`config.mk`:
```
export PLATFORM = ihp-sg13g2
export DESIGN_NAME = note_envelope_flat
export DESIGN_NICKNAME = d
export VERILOG_FILES = /design/src/rtl/note_envelope_pkg.sv /design/src/rtl/note_envelope_if.sv /design/src/rtl/note_envelope_gen.sv /design/src/rtl/note_envelope.sv /design/src/flat_wrapper.sv
export SDC_FILE = /design/constraint.sdc
export NUM_CORES = 1
export LEC_CHECK = 0
export BUFFER_PORTS_ARGS = -buffer_cell sg13g2_buf_2
export CELL_PAD_IN_SITES_DETAIL_PLACEMENT = 0
export CELL_PAD_IN_SITES_GLOBAL_PLACEMENT = 1
export CORE_MARGIN = 20
export CORE_UTILIZATION = 35
export CTS_BUF_LIST = sg13g2_buf_8 sg13g2_buf_16
export DETAILED_ROUTE_END_ITERATION = 16
export PLACE_DENSITY_LB_ADDON = 0.1
export SYNTH_ARGS = -nofsm -noshare
export SYNTH_HDL_FRONTEND = slang
export SYNTH_SLANG_ARGS = --single-unit
```
`constraint.sdc`:
```
create_clock -name clk -period 3.9 [get_ports clk]
set_input_delay 0.78 -clock clk [delete_from_list [all_inputs] [get_ports clk]]
set_output_delay 0.78 -clock clk [all_outputs]
set_load 0.01 [all_outputs]
```
`src/rtl/note_envelope_pkg.sv`:
```
// Shared widths, limits and envelope state encoding for the note envelope stage.
package note_envelope_pkg;

  localparam int GAIN_W   = 8;
  localparam int SAMPLE_W = 16;
  localparam int PROD_W   = SAMPLE_W + GAIN_W + 1;

  localparam logic [GAIN_W-1:0] GAIN_MAX = 8'd255;

  typedef enum logic [2:0] {
    ST_IDLE    = 3'd0,
    ST_ATTACK  = 3'd1,
    ST_DECAY   = 3'd2,
    ST_SUSTAIN = 3'd3,
    ST_RELEASE = 3'd4
  } env_state_t;

endpackage

```
`src/rtl/note_envelope_if.sv`:
```
// Sample stream and note event bundle between the chord mixer and the envelope stage.
interface note_envelope_if;
  import note_envelope_pkg::*;

  logic                play;
  logic                note_on;
  logic                note_off;
  logic [SAMPLE_W-1:0] sample_in;
  logic                sample_in_valid;
  logic [SAMPLE_W-1:0] sample_out;
  logic                sample_out_valid;
  logic [GAIN_W-1:0]   gain;

  modport master (
    output play, note_on, note_off, sample_in, sample_in_valid,
    input  sample_out, sample_out_valid, gain
  );

  modport slave (
    input  play, note_on, note_off, sample_in, sample_in_valid,
    output sample_out, sample_out_valid, gain
  );

endinterface

```
`src/rtl/note_envelope_gen.sv`:
```
// Envelope generator: ADSR state machine and gain register.
//
// state      | meaning
// -----------+------------------------------------------------
// ST_IDLE    | silent, gain 0, waiting for note_on
// ST_ATTACK  | gain ramps up by ATTACK_STEP, saturates at 255
// ST_DECAY   | gain ramps down by DECAY_STEP to SUSTAIN_LEVEL
// ST_SUSTAIN | gain held at SUSTAIN_LEVEL
// ST_RELEASE | gain ramps down by RELEASE_STEP to 0
module note_envelope_gen
  import note_envelope_pkg::*;
#(
  parameter int unsigned ATTACK_STEP   = 16,
  parameter int unsigned DECAY_STEP    = 1,
  parameter int unsigned SUSTAIN_LEVEL = 192,
  parameter int unsigned RELEASE_STEP  = 2
) (
  input  logic              clk,
  input  logic              reset,
  input  logic              play,
  input  logic              note_on,
  input  logic              note_off,
  input  logic              step,
  output logic [GAIN_W-1:0] gain
);

  localparam logic        [GAIN_W:0]   ATK_INC = (GAIN_W+1)'(ATTACK_STEP);
  localparam logic signed [GAIN_W+1:0] DEC_S   = (GAIN_W+2)'(DECAY_STEP);
  localparam logic signed [GAIN_W+1:0] REL_S   = (GAIN_W+2)'(RELEASE_STEP);
  localparam logic signed [GAIN_W+1:0] SUS_S   = (GAIN_W+2)'(SUSTAIN_LEVEL);
  localparam logic signed [GAIN_W+1:0] ZERO_S  = '0;
  localparam logic        [GAIN_W-1:0] SUS_LVL = GAIN_W'(SUSTAIN_LEVEL);

  env_state_t               state;
  env_state_t               evt_state;
  logic [GAIN_W:0]          gain_up;
  logic signed [GAIN_W+1:0] gain_dec;
  logic signed [GAIN_W+1:0] gain_rel;

  // Resolve note events first so a same-cycle step uses the new state; note_on wins.
  always_comb begin
    evt_state = state;
    if (note_on) begin
      evt_state = ST_ATTACK;
    end else if (note_off && (state == ST_ATTACK || state == ST_DECAY ||
                              state == ST_SUSTAIN)) begin
      evt_state = ST_RELEASE;
    end
  end

  assign gain_up  = {1'b0, gain} + ATK_INC;
  assign gain_dec = $signed({2'b00, gain}) - DEC_S;
  assign gain_rel = $signed({2'b00, gain}) - REL_S;

  // State and gain advance only while playing; gain steps only on sample strobes.
  always_ff @(posedge clk or posedge reset) begin
    if (reset) begin
      state <= ST_IDLE;
      gain  <= '0;
    end else if (play) begin
      state <= evt_state;
      if (step) begin
        unique case (evt_state)
          ST_ATTACK: begin
            if (gain_up >= {1'b0, GAIN_MAX}) begin
              gain  <= GAIN_MAX;
              state <= ST_DECAY;
            end else begin
              gain <= gain_up[GAIN_W-1:0];
            end
          end
          ST_DECAY: begin
            if (gain_dec <= SUS_S) begin
              gain  <= SUS_LVL;
              state <= ST_SUSTAIN;
            end else begin
              gain <= gain_dec[GAIN_W-1:0];
            end
          end
          ST_RELEASE: begin
            if (gain_rel <= ZERO_S) begin
              gain  <= '0;
              state <= ST_IDLE;
            end else begin
              gain <= gain_rel[GAIN_W-1:0];
            end
          end
          default: begin
          end
        endcase
      end
    end
  end

endmodule

```
`src/rtl/note_envelope.sv`:
```
// Note envelope stage: scales the mixed sample stream by the ADSR gain, one cycle latency.
module note_envelope
  import note_envelope_pkg::*;
#(
  parameter int unsigned ATTACK_STEP   = 16,
  parameter int unsigned DECAY_STEP    = 1,
  parameter int unsigned SUSTAIN_LEVEL = 192,
  parameter int unsigned RELEASE_STEP  = 2
) (
  input logic           clk,
  input logic           reset,
  note_envelope_if.slave bus
);

  logic [GAIN_W-1:0]          gain;
  logic signed [PROD_W-1:0]   prod;
  logic signed [SAMPLE_W-1:0] prod_scaled;

  note_envelope_gen #(
    .ATTACK_STEP   (ATTACK_STEP),
    .DECAY_STEP    (DECAY_STEP),
    .SUSTAIN_LEVEL (SUSTAIN_LEVEL),
    .RELEASE_STEP  (RELEASE_STEP)
  ) u_gen (
    .clk      (clk),
    .reset    (reset),
    .play     (bus.play),
    .note_on  (bus.note_on),
    .note_off (bus.note_off),
    .step     (bus.sample_in_valid),
    .gain     (gain)
  );

  // Gain is the pre-update register value, so each sample uses the gain in force when it arrived.
  assign prod        = PROD_W'($signed(bus.sample_in)) * PROD_W'($signed({1'b0, gain}));
  assign prod_scaled = SAMPLE_W'(prod >>> GAIN_W);
  assign bus.gain    = gain;

  // Output register: capture the scaled sample on each strobe, hold it otherwise.
  always_ff @(posedge clk or posedge reset) begin
    if (reset) begin
      bus.sample_out       <= '0;
      bus.sample_out_valid <= 1'b0;
    end else begin
      bus.sample_out_valid <= bus.sample_in_valid;
      if (bus.sample_in_valid) begin
        bus.sample_out <= prod_scaled;
      end
    end
  end

endmodule
```
`src/flat_wrapper.sv`:
```
// flat-port wrapper written by rule: the top's interface ports become plain ports
module note_envelope_flat import note_envelope_pkg::*;
#(
  parameter int unsigned ATTACK_STEP   = 16,
  parameter int unsigned DECAY_STEP    = 1,
  parameter int unsigned SUSTAIN_LEVEL = 192,
  parameter int unsigned RELEASE_STEP  = 2
)
  (clk, reset, bus_play, bus_note_on, bus_note_off, bus_sample_in, bus_sample_in_valid, bus_sample_out, bus_sample_out_valid, bus_gain);
  note_envelope_if bus_i ();
  input logic clk;
  input logic reset;
  input wire logic [$bits(bus_i.play)-1:0] bus_play;
  input wire logic [$bits(bus_i.note_on)-1:0] bus_note_on;
  input wire logic [$bits(bus_i.note_off)-1:0] bus_note_off;
  input wire logic [$bits(bus_i.sample_in)-1:0] bus_sample_in;
  input wire logic [$bits(bus_i.sample_in_valid)-1:0] bus_sample_in_valid;
  output wire logic [$bits(bus_i.sample_out)-1:0] bus_sample_out;
  output wire logic [$bits(bus_i.sample_out_valid)-1:0] bus_sample_out_valid;
  output wire logic [$bits(bus_i.gain)-1:0] bus_gain;
  assign bus_i.play = bus_play;
  assign bus_i.note_on = bus_note_on;
  assign bus_i.note_off = bus_note_off;
  assign bus_i.sample_in = bus_sample_in;
  assign bus_i.sample_in_valid = bus_sample_in_valid;
  assign bus_sample_out = bus_i.sample_out;
  assign bus_sample_out_valid = bus_i.sample_out_valid;
  assign bus_gain = bus_i.gain;
  note_envelope #(.ATTACK_STEP(ATTACK_STEP), .DECAY_STEP(DECAY_STEP), .SUSTAIN_LEVEL(SUSTAIN_LEVEL), .RELEASE_STEP(RELEASE_STEP)) u_core (.clk(clk), .reset(reset), .bus(bus_i));
endmodule
```
Word level (Yosys, flattened, before mapping)
Cells that the tools add are included.

operators by class
  reductions and logical operators = 5
  equal/unequal tests = 6
  multiplexer cells = 11
  add/sub/neg operators = 3
  multipliers = 1
  magnitude comparators = 3

operator list
  operator                                                            count
  multiplier 16 x 9 -> 24 bit                                         1
  2-to-1 mux 8 bit                                                    3
  case mux 8 bit (3 select lines)                                     1
  2-to-1 mux 3 bit                                                    6
  adder 8 x 5 -> 9 bit (second input constant)                        1
  == test 3 x 2 -> 1 bit (second input constant)                      3
  greater-or-equal comparator 9 x 8 -> 1 bit (second input constant)  1
  <= comparator 9 x 1 -> 1 bit (second input constant)                1
  <= comparator 9 bit (second input constant)                         1
  case mux 3 bit (3 select lines)                                     1
  subtractor 8 x 1 -> 9 bit (second input constant)                   1
  subtractor 8 x 2 -> 9 bit (second input constant)                   1
  == test 3 x 1 -> 1 bit (second input constant)                      2
  == test 3 bit (second input constant)                               1
  AND reduction 3 bit                                                 1
  nonzero test 3 bit                                                  1
  logical OR 1 bit                                                    2
  logical AND 1 bit                                                   1

storage, ports and cells
  flip-flop bits (word level) = 28
  output and inout port bits = 25

Depth between registers and ports, before layout
Gate-level depths: netlist of the first run.

  word-level depth = 9
  gate-level depth with buffers = 22

Modules after synthesis
From an unflattened synthesis of the first run, not the netlist that was laid out.

unflattened totals
  cell total of the unflattened synthesis = 1255
  area total of the unflattened synthesis = 13958.1 um2

by module, submodules not included
  module             cells each  seq. area each (um2)  area an instance (um2)  times used
  note_envelope      1122        832.8                 12231.0                 1
  note_envelope_gen  133         538.9                 1727.1                  1

Worst setup path before layout of the first run
Ideal clock, no wire load.

  path type = input to register
  start = input port bus_sample_in[2]
  end = register, netlist name u_core.bus.sample_out[14]
  data required time = 3.773 ns
  buffers on the path = 2
  slack = 0.589 ns
  arrival = 3.184 ns
  cell stages on the path = 19
  library setup time = 0.127 ns
  cells stage by stage = buf_8 nand2_2 xnor2_1 xnor2_1 xor2_1 xor2_1 xnor2_1 xor2_1 nand3_1 and4_2 a21o_1 buf_4 a21o_1 a221oi_1 a21oi_2 o21ai_1 o21ai_1 xnor2_1 o21ai_1

between the ends
  cells in the longest elaborated chain, start to end = 1

ends and longest elaborated chain
  what                         line                 RTL
  start, declared              flat_wrapper.sv:16   input wire logic [$bits(bus_i.sample_in)-1:0] bus_sample_in;
  multiplier 16 x 9 -> 24 bit  note_envelope.sv:35  assign prod = PROD_W'($signed(bus.sample_in)) * PROD_W'($signed({1'b0, gain}));

Every way passes these cells.
A chain may end at the register's enable or synchronous reset.

Worst setup path in the final report of the first run
  start = input port bus_sample_in[10]
  end = register, netlist name u_core.bus.sample_out[14]

between the ends
  cells in the longest elaborated chain, start to end = 1

ends and longest elaborated chain
  what                         line
  multiplier 16 x 9 -> 24 bit  note_envelope.sv:35

Every way passes these cells.

==> qor.txt, run 1 <==
Status = complete, no violations
Final slew viol count = 0
Wire per inst = 23.9 µm
Syn_nets = 1,261
Post-DR vias/cell = 6.25
Setup CP Type = in2reg
Antenna Nets Post-Route = 0
CP max FO = 8
Initial antenna violation count = 0
IO Pins = 47
Detailed-route via count = 8,145
R2R depth = 19
DRC = 0
Clk buf depth = 2
Buffers on Ports = 46
Initial Utilization = 0.361
Period utilization = 0.925
Max frequency = 277 MHz
Hold WC Path Type = reg2reg
Layout cell share with drive strength beyond 1 = 0.0491
Routed Wire Length = 31.2 mm
Setup violators final = 0
Final Skew = 0.00250 ns
Grt Metal4 use = 0
TritonCTS Sinks = 28
Post-route setup TNS = 0 ns
Number of max-cap violations = 0
Area grow syn2layout = 3.71%
Die width = 235 µm
Max-fanout violation count = 0
Placement Rows = 50
Critical path required time = 3.92 ns
Area taken by flip-flops and latches = 1370 µm²
NumNets Final = 1,327
Final Hold Fails = 0
CTS Buf Count = 5
# Taps = 0
Hold depth = 2
Fillers = 2,550
CORE AREA = 36,700 µm²
RSZ-0062 raised after global routing = true
Sequential-to-total area share from yosys stat = 0.103
CP Cell Sequence = buf_2, buf_1, buf_1, nand4_1, a21oi_1, xnor2_1, xnor2_1, xnor2_1, o21ai_1, a221oi_1, or2_1, a21o_1, a21o_1, a221oi_1, a21oi_2, o21ai_1, o21ai_1, xnor2_1, o21ai_1
Mapped Cells = 1,239
Max_slew headroom = 0.868
Cell Area, Synth = 13,300 µm²
Largest net degree at the start of global routing = 9
Vias in the first global route = 8,062
Syn avg cell area = 10.7 µm²
1st-pass router iterations = 4
CTS H-Tree Depth = 2
Die height = 235 µm
Grt peak-use layer = Metal2
Post-route minimum period = 3.61 ns
DRT Metal2 WL = 16.7 mm
Metal3 usage = 0.123
Yosys warnings = 1
Gpl congestion = 0.464
First-pass GRT wire length = 49.7 mm
Dpl hpwl = 26.5 mm
CP max stage delay = 0.29 ns
Post-CTS Hold Fix Bufs = 0
Yosys reg bits = 28
Master of the slowest instance on the critical path = a221oi_1
Crit path DAT = 3.63 ns
Primary FF master, synth = dfrbpq_1
Endpoint class of the critical path = register
CP startpoint kind = primary input
Iter 0 DRT Violations = 386
GR Overflow Total = 0
CTS tree = done
Antenna cells = 0
GRT Util Overall = 0.0747
Slew @ Worst Pin = 0.330 ns
Clock Latency Late Sink = 0.14 ns
Routed wl Metal4 = 532 µm
CTS Root Buffer Type = buf_8
Metal3 WL = 13.9 mm
Unique cell type count in the Yosys netlist = 32
Clock transition at the registers of the reported paths = 0.03 ns
Routing usage on Metal2 = 0.183
Die area = 55,000 µm²
Final core utilization = 0.374
Multi-input gate area = 10,700 µm²
==> worst paths after layout <==
check / to / slack, ns / startpoint
setup / recovery: u_core.bus.sample_out[14] / 0.29 / bus_sample_in[10]
hold / removal: u_core.bus.sample_out[8] / 0.29 / u_core.bus.sample_out[8]
setup reg to reg: u_core.bus.sample_out[14] / 0.50 / u_core.u_gen.gain[4]
hold reg to reg: u_core.bus.sample_out[8] / 0.29 / u_core.bus.sample_out[8]
max in group asynchronous: u_core.u_gen.gain[3] / 2.34 / reset
min in group asynchronous: u_core.bus.sample_out[2] / 1.01 / reset
==> worst max-delay path, delay by kind of cell <==
| kind | cells | cell delay (ns) |
|---|---|---|
| AO/OA/AOI/OAI | 10 | 1.55 |
| XOR/XNOR | 4 | 0.55 |
| buffers and inverters | 3 | 0.44 |
| AND/OR/NAND/NOR | 2 | 0.28 |
==> synthesized netlist by cell type (24+ instances only) <==
cell | count | area share
a21o_1 | 26 | 0.025
a21oi_1 | 83 | 0.057
a22oi_1 | 54 | 0.044
and2_1 | 43 | 0.029
buf_1 | 66 | 0.036
buf_2 | 39 | 0.027
dfrbpq_1 | 28 | 0.10
inv_1 | 45 | 0.018
nand2_1 | 198 | 0.11
nand2b_1 | 36 | 0.025
nand3_1 | 24 | 0.016
nand4_1 | 40 | 0.033
nor2_1 | 101 | 0.055
o21ai_1 | 138 | 0.094
xnor2_1 | 146 | 0.16
xor2_1 | 43 | 0.047
==> cell type report <==
cell class / instances / area share
Clock buffer: 5 / 0.00858
Multi-Input combinational cell: 1053 / 0.776
Sequential cell: 28 / 0.0998
Timing Repair Buffer: 172 / 0.0978
Inverter: 45 / 0.0178
==> registers in the layout (all words and copies together), names as in the netlist <==
| name | flops |
|---|---|
| u_core.bus.sample_out | 16 |
| u_core.bus.sample_out_valid | 1 |
| u_core.u_gen.gain | 8 |
| u_core.u_gen.state | 3 |
==> logic make-up after synthesis <==
logic type      count (synthesis)  synth area share
compound gates                321             0.242
flops                          28             0.103
xor+xnor                      189             0.207
mux                            18            0.0246
simple gates                  525             0.331
buf+inv                       158            0.0921
==> cell usage in the layout, fill, tap and decap left out, drive strengths merged <==
master  instances
xnor2         146
nand3          24
o21ai         138
inv            45
and3            6
or4             1
nor2          101
a221oi         18
mux2           18
xor2           43
nand3b          4
a22oi          54
dfrbpq         28
or2            20
a21o           26
buf           177
nor4           10
nand2b         36
nand2         200
nand4          40
or3             2
and4            3
a21oi          85
nor3           15
nor2b          20
and2           43
==> what timing repair did <==
item | 4_1_cts | 5_1_grt
resized for setup | 0 | 1
setup buffers | 0 | 4
setup endpoints to repair | 0 | 3
==> metal layers <==
metal / up-vias / part of all wire
Metal1: 4328 / -
Metal2: 3728 / 0.54
Metal3: 87 / 0.45
Metal4: 2 / 0.017
Metal5: - / 0.00051
==> metrics by stage <==
stage / std cells / hold WS [ns] / setup slack, ns / area (µm²)
final: 1303 / 0.293 / 0.291 / 13700
after global routing: 1303 / 0.309 / -0.0186 / 13700
after CTS: 1299 / 0.296 / 0.261 / 13700
after detailed placement: 1294 / 0.286 / 0.111 / 13600
after global placement: 1294 / 0.283 / 0.0980 / 13600
after floorplan: 1239 / 0.292 / 0.589 / 13300
Power of run 1 is left out: the tool's default activity adds up to more than one toggle a clock period on the data nets, which glitch-free logic cannot reach.
==> run 2, diff against run 1 <==
Settings changed: GPL_TIMING_DRIVEN from default to 0.
==> qor.txt, run 2 (synthesized netlist as in run 1, its figures left out) <==
Status = complete, no violations
CTS Buf Count = 5 (unchanged)
Max frequency = 272 MHz (-1.8%)
Die area = 55,000 µm² (unchanged)
Antenna Nets Post-Route = 0 (unchanged)
Most used cell, CP = buf_2
Placed cell area = 14,100 µm² (+3.6%)
Final Hold Fails = 0 (unchanged)
GR Overflow Total = 0 (unchanged)
Clk buf depth = 2 (unchanged)
GRT Util Overall = 0.0880 (+0.0133)
Setup CP Type = in2reg
Detailed-route via count = 8,695 (+6.8%)
Max-fanout violation count = 0 (unchanged)
Layout cell share with drive strength beyond 1 = 0.0887 (+0.0395)
Placement Rows = 50 (unchanged)
Routed Wire Length = 36.9 mm (+19%)
Post-CTS Hold Fix Bufs = 0 (unchanged)
Setup violators final = 0 (unchanged)
Endpoint class of the critical path = register
First-pass GRT wire length = 56.7 mm (+14%)
NumNets Final = 1,400 (+5.5%)
Master of the slowest instance on the critical path = a21o_1
Most frequent cells in the layout = nand2_1 (197), xnor2_1 (146), buf_1 (140)
Hold WC Path Type = reg2reg
Vias in the first global route = 8,557 (+6.1%)
1st-pass router iterations = 5 (+1)
Final core utilization = 0.394 (+0.0196)
Multi-input gate area = 10,700 µm² (+0.22%)
CP Cell Sequence = buf_2, buf_2, buf_2, buf_2, buf_2, nand4_1, o21ai_1, xnor2_1, xnor2_1, a21oi_1, o21ai_1, a21o_1, nand4_1, a21oi_1, nor2_1, a21o_2, a221oi_1, buf_2, a21oi_2, o21ai_1, o21ai_1, xnor2_1, o21ai_1
Post-DR vias/cell = 6.32 (+1.1%)
Final slew viol count = 0 (unchanged)
Largest net degree at the start of global routing = 9 (unchanged)
# Taps = 0 (unchanged)
Period utilization = 0.943 (+0.0172)
Wire per inst = 26.8 µm (+12%)
Max_slew headroom = 0.833 (-0.0355)
Area taken by flip-flops and latches = 1370 µm² (unchanged)
R2R depth = 23 (+4)
Worst R2R Start = u_core.u_gen.gain[3]
Area grow syn2layout = 9.13%
RSZ-0062 raised after global routing = true
Initial antenna violation count = 0 (unchanged)
CTS Root Buffer Type = buf_8
IO Pins = 47 (unchanged)
Final instance area = 14,500 µm² (+5.2%)
CP startpoint kind = primary input
Gpl congestion = 0.466 (+0.50%)
CP max stage delay = 0.18 ns (-0.11 ns)
Die height = 235 µm (unchanged)
CTS H-Tree Depth = 2 (unchanged)
Die width = 235 µm (unchanged)
Fillers = 2,553 (+0.12%)
Initial Utilization = 0.361 (unchanged)
Worst hold start = u_core.bus.sample_out[4]
Largest register FFs = 16 (unchanged)
WHS = 0.296 ns (+0.00218 ns)
Biggest register = u_core.bus.sample_out
Clock Latency Late Sink = 0.15 ns (about the same)
TritonCTS Sinks = 28 (unchanged)
DRC = 0 (unchanged)
Post-route minimum period = 3.68 ns (+0.0669 ns)
CTS tree = done
Crit path DAT = 3.70 ns (+0.07 ns)
Slew @ Worst Pin = 0.419 ns (+0.0891 ns)
Clock transition at the registers of the reported paths = 0.03 ns (about the same)
Final Skew = 0.00449 ns (+0.00199 ns)
Number of max-cap violations = 0 (unchanged)
Buffers on Ports = 34 (-26%)
Critical path required time = 3.92 ns (about the same)
Dpl hpwl = 31.0 mm (+17%)
Iter 0 DRT Violations = 419 (+8.5%)
Reg-to-reg critical path endpoint = u_core.bus.sample_out[14]
Most common cell after layout, fill and taps aside = nand2_1
Antenna cells = 0 (unchanged)
CORE AREA = 36,700 µm² (unchanged)
Hold path endpoint = u_core.bus.sample_out[4]
R2R setup slack = 0.29 ns (-0.21 ns)
Largest regs = u_core.bus.sample_out: 16 flops, u_core.u_gen.gain: 8 flops, u_core.u_gen.state: 3 flops
Hold depth = 2 (unchanged)
CP max FO = 8 (unchanged)
==> run 2: critical path: cells and delay by family <==
| kind | cells | cell delay, ns |
|---|---|---|
| AO/OA/AOI/OAI | 11 | 1.42 |
| XOR/XNOR | 3 | 0.42 |
| buffers and inverters | 6 | 0.72 |
| AND/OR/NAND/NOR | 3 | 0.36 |
==> run 2: how the worst max path moves through the flow <==
stage,startpoint,end,slack [ns],cells past startpoint
CTS,bus_sample_in[3],u_core.bus.sample_out[14],-0.009,22
global route,u_core.u_gen.gain[3],u_core.bus.sample_out[14],-0.07,23
floorplan,bus_sample_in[2],u_core.bus.sample_out[14],0.59,19
global placement,bus_sample_in[4],u_core.bus.sample_out[14],-0.09,19
detailed placement,bus_sample_in[6],u_core.bus.sample_out[14],-0.39,21
finish,bus_sample_in[6],u_core.bus.sample_out[14],0.22,23
==> run 2: timing repair <==
item / CTS / global route
pin swaps: 4 / 24
gates resized for setup: 3 / 19
setup buffers: 5 / 21
gates cloned: 0 / 0
endpoints found under the setup margin: 4 / 8
==> run 2: final cells by class <==
type	count	area share
clock buffer	5	0.00815
sequential	28	0.0948
multi-input combinational	1053	0.739
timing repair buffer	132	0.0734
buffer	113	0.0676
inverter	45	0.0169
==> run 2: through the flow <==
| step | instances | TNS, ns | worst slack (ns) |
|---|---|---|---|
| after global placement | 1273 | -0.129 | -0.0926 |
| after floorplan | 1239 | 0 | 0.589 |
| after CTS | 1355 | -0.00911 | -0.00911 |
| final | 1376 | 0 | 0.224 |
| after detailed placement | 1345 | -1.33 | -0.392 |
| after global routing | 1376 | -0.0699 | -0.0699 |
==> run 2: routing by layer <==
layer,up-vias,global-route usage,routed length [µm]
Metal5,-,0,17
Metal4,2,0,947
Metal3,179,0.147,17100
Metal2,4040,0.212,18900
Metal1,4474,-,-
Power of run 2 is left out for the same reason.
==> run 3, diff against run 2 <==
Settings changed: ABC_AREA from default to 1, PLACE_DENSITY from default to 0.66, PLACE_DENSITY_LB_ADDON 0.1 to default.
==> qor.txt, run 3 <==
Status = complete, no violations
GRT Util Overall = 0.0676 (-0.0203)
Cell Area, Synth = 12,100 µm² (-8.5%)
CTS tree = done
Max_slew headroom = 0.869 (+0.0364)
Final instance area = 12,700 µm² (-12%)
CTS H-Tree Depth = 2 (unchanged)
NumNets Final = 1,263 (-9.8%)
Reg-to-reg critical path endpoint = u_core.bus.sample_out[13]
Placed cell area = 12,600 µm² (-11%)
Post-Place Cells = 1,234 (-8.3%)
Post-CTS Hold Fix Bufs = 0 (unchanged)
GR Overflow Total = 0 (unchanged)
Largest regs = u_core.bus.sample_out: 16 flops, u_core.u_gen.gain: 8 flops, u_core.u_gen.state: 3 flops
TritonCTS Sinks = 28 (unchanged)
Most used cell, CP = nand2_2
Post-route setup TNS = 0 ns (unchanged)
Setup violators final = 0 (unchanged)
CORE AREA = 33,700 µm² (-8.3%)
Post-route minimum period = 3.37 ns (-0.303 ns)
Number of max-cap violations = 0 (unchanged)
Period utilization = 0.865 (-0.0776)
Fin cells = 1,239 (-10%)
CTS Buf Count = 5 (unchanged)
Clock Latency Late Sink = 0.16 ns (about the same)
Dpl hpwl = 22.4 mm (-28%)
Syn avg cell area = 10.3 µm² (-3.8%)
R2R setup slack = 0.71 ns (+0.42 ns)
Layout cell share with drive strength beyond 1 = 0.119 (+0.0308)
Clk buf depth = 2 (unchanged)
Crit path DAT = 3.42 ns (-0.28 ns)
Vias in the first global route = 6,834 (-20%)
Post-CTS setup buffers = 0 (-5)
Worst setup path startpoint = bus_sample_in[2]
CP startpoint kind = primary input
Unique cell type count in the Yosys netlist = 31 (-3.1%)
Wire per inst = 20.6 µm (-23%)
Master of the slowest instance on the critical path = buf_1
Detailed-route via count = 6,674 (-23%)
Area grow syn2layout = 4.77%
# Taps = 0 (unchanged)
First-pass GRT wire length = 40.9 mm (-28%)
Placement Rows = 48 (-4.0%)
Most frequent cells in the layout = nand2_1 (278), inv_1 (166), nor2_1 (119)
Initial antenna violation count = 0 (unchanged)
Die height = 226 µm (-3.6%)
Primary FF master, synth = dfrbpq_1
Routed Wire Length = 25.6 mm (-31%)
CP max FO = 8 (unchanged)
Slew @ Worst Pin = 0.327 ns (-0.0914 ns)
Sequential-to-total area share from yosys stat = 0.113 (+0.00960)
Mapped Cells = 1,178 (-4.9%)
Endpoint class of the critical path = register
RSZ-0062 raised after global routing = false
Most common cell after layout, fill and taps aside = nand2_1
Die area = 51,200 µm² (-7.1%)
Yosys reg bits = 28 (unchanged)
Setup CP Type = in2reg
Critical path required time = 3.94 ns (+0.02 ns)
Commonest cells in the netlist = nand2_1 (278), inv_1 (166), nor2_1 (119)
Antenna cells = 0 (unchanged)
CTS Root Buffer Type = buf_8
Largest net degree at the start of global routing = 9 (unchanged)
Gpl congestion = 0.488 (+4.7%)
R2R depth = 30 (+30%)
Max-fanout violation count = 0 (unchanged)
Final slew viol count = 0 (unchanged)
Yosys warnings = 1 (unchanged)
Die width = 226 µm (-3.6%)
Clock transition at the registers of the reported paths = 0.04 ns (about the same)
Post-DR vias/cell = 5.39 (-15%)
Iter 0 DRT Violations = 236 (-44%)
Hold WC Path Type = reg2reg
Synth area leader = nand2_1
Synth top area cells = nand2_1 (17%), xnor2_1 (13%), dfrbpq_1 (11%)
IO Pins = 47 (unchanged)
Count leader, synth = nand2_1
Top cell type's share of synthesized area = 0.166 (+0.00645)
Buffers on Ports = 30 (-12%)
Max frequency = 296 MHz (+9.0%)
Largest register FFs = 16 (unchanged)
CP endpoint = u_core.bus.sample_out[13]
Final Skew = 0.00829 ns (+0.00380 ns)
Worst R2R Start = u_core.u_gen.gain[0]
1st-pass router iterations = 4 (-1)
Post_cts resized = 0 (-3)
Final Hold Fails = 0 (unchanged)
Syn_nets = 1,200 (-4.8%)
Biggest register = u_core.bus.sample_out
CP max stage delay = 0.20 ns (+0.02 ns)
Antenna Nets Post-Route = 0 (unchanged)
WHS = 0.293 ns (-0.00273 ns)
Initial Utilization = 0.360 (-0.000913)
DRC = 0 (unchanged)
==> run 3: through the flow <==
stage | utilization | setup slack [ns]
final | 0.377 | 0.527
after global routing | 0.377 | 0.0499
after CTS | 0.377 | 0.437
after detailed placement | 0.374 | 0.263
after global placement | 0.368 | 0.524
after floorplan | - | 0.984
==> run 3: logic make-up (layout without fill, tap and decap cells) <==
family          count (synthesis)  count (layout)  share of synthesized area
compound gates                152             152                      0.122
xor+xnor                      180             180                      0.215
buf+inv                       208             269                      0.139
flops                          28              28                      0.113
simple gates                  610             610                      0.410
==> run 3: area by class of cell <==
type | count | area, µm²
Fill cell | 2356 | 21000
Inverter | 170 | 933
Timing Repair Buffer | 56 | 461
Sequential cell | 28 | 1370
Clock buffer | 5 | 118
Multi-Input combinational cell | 942 | 9070
Buffer | 38 | 755
==> run 3: routing by layer <==
metal | GRT usage | share of wire | vias up | wire length, µm
Metal1 | - | - | 3753 | -
Metal2 | 0.157 | 0.51 | 2859 | 13100
Metal3 | 0.117 | 0.47 | 62 | 12000
Metal4 | 0.000515 | 0.019 | 0 | 494
Metal5 | 0 | 0 | - | 0
==> run 3: worst max-delay path: cells and delay by family <==
kind / cells / cell delay (ns)
simple gates: 24 / 1.93
xor+xnor: 3 / 0.44
buf+inv: 2 / 0.26
==> run 3: worst min-delay path by stage <==
| stage | cells past startpoint | to | slack [ns] | startpoint |
|---|---|---|---|---|
| final | 2 | u_core.bus.sample_out[14] | 0.29 | u_core.bus.sample_out[14] |
| after global routing | 2 | u_core.bus.sample_out[1] | 0.31 | u_core.bus.sample_out[1] |
| after CTS | 2 | u_core.bus.sample_out[1] | 0.30 | u_core.bus.sample_out[1] |
| after detailed placement | 2 | u_core.bus.sample_out[1] | 0.29 | u_core.bus.sample_out[1] |
| after global placement | 2 | u_core.bus.sample_out[1] | 0.28 | u_core.bus.sample_out[1] |
| after floorplan | 2 | u_core.u_gen.state[2] | 0.29 | u_core.u_gen.state[2] |
Power of run 3 is left out for the same reason.
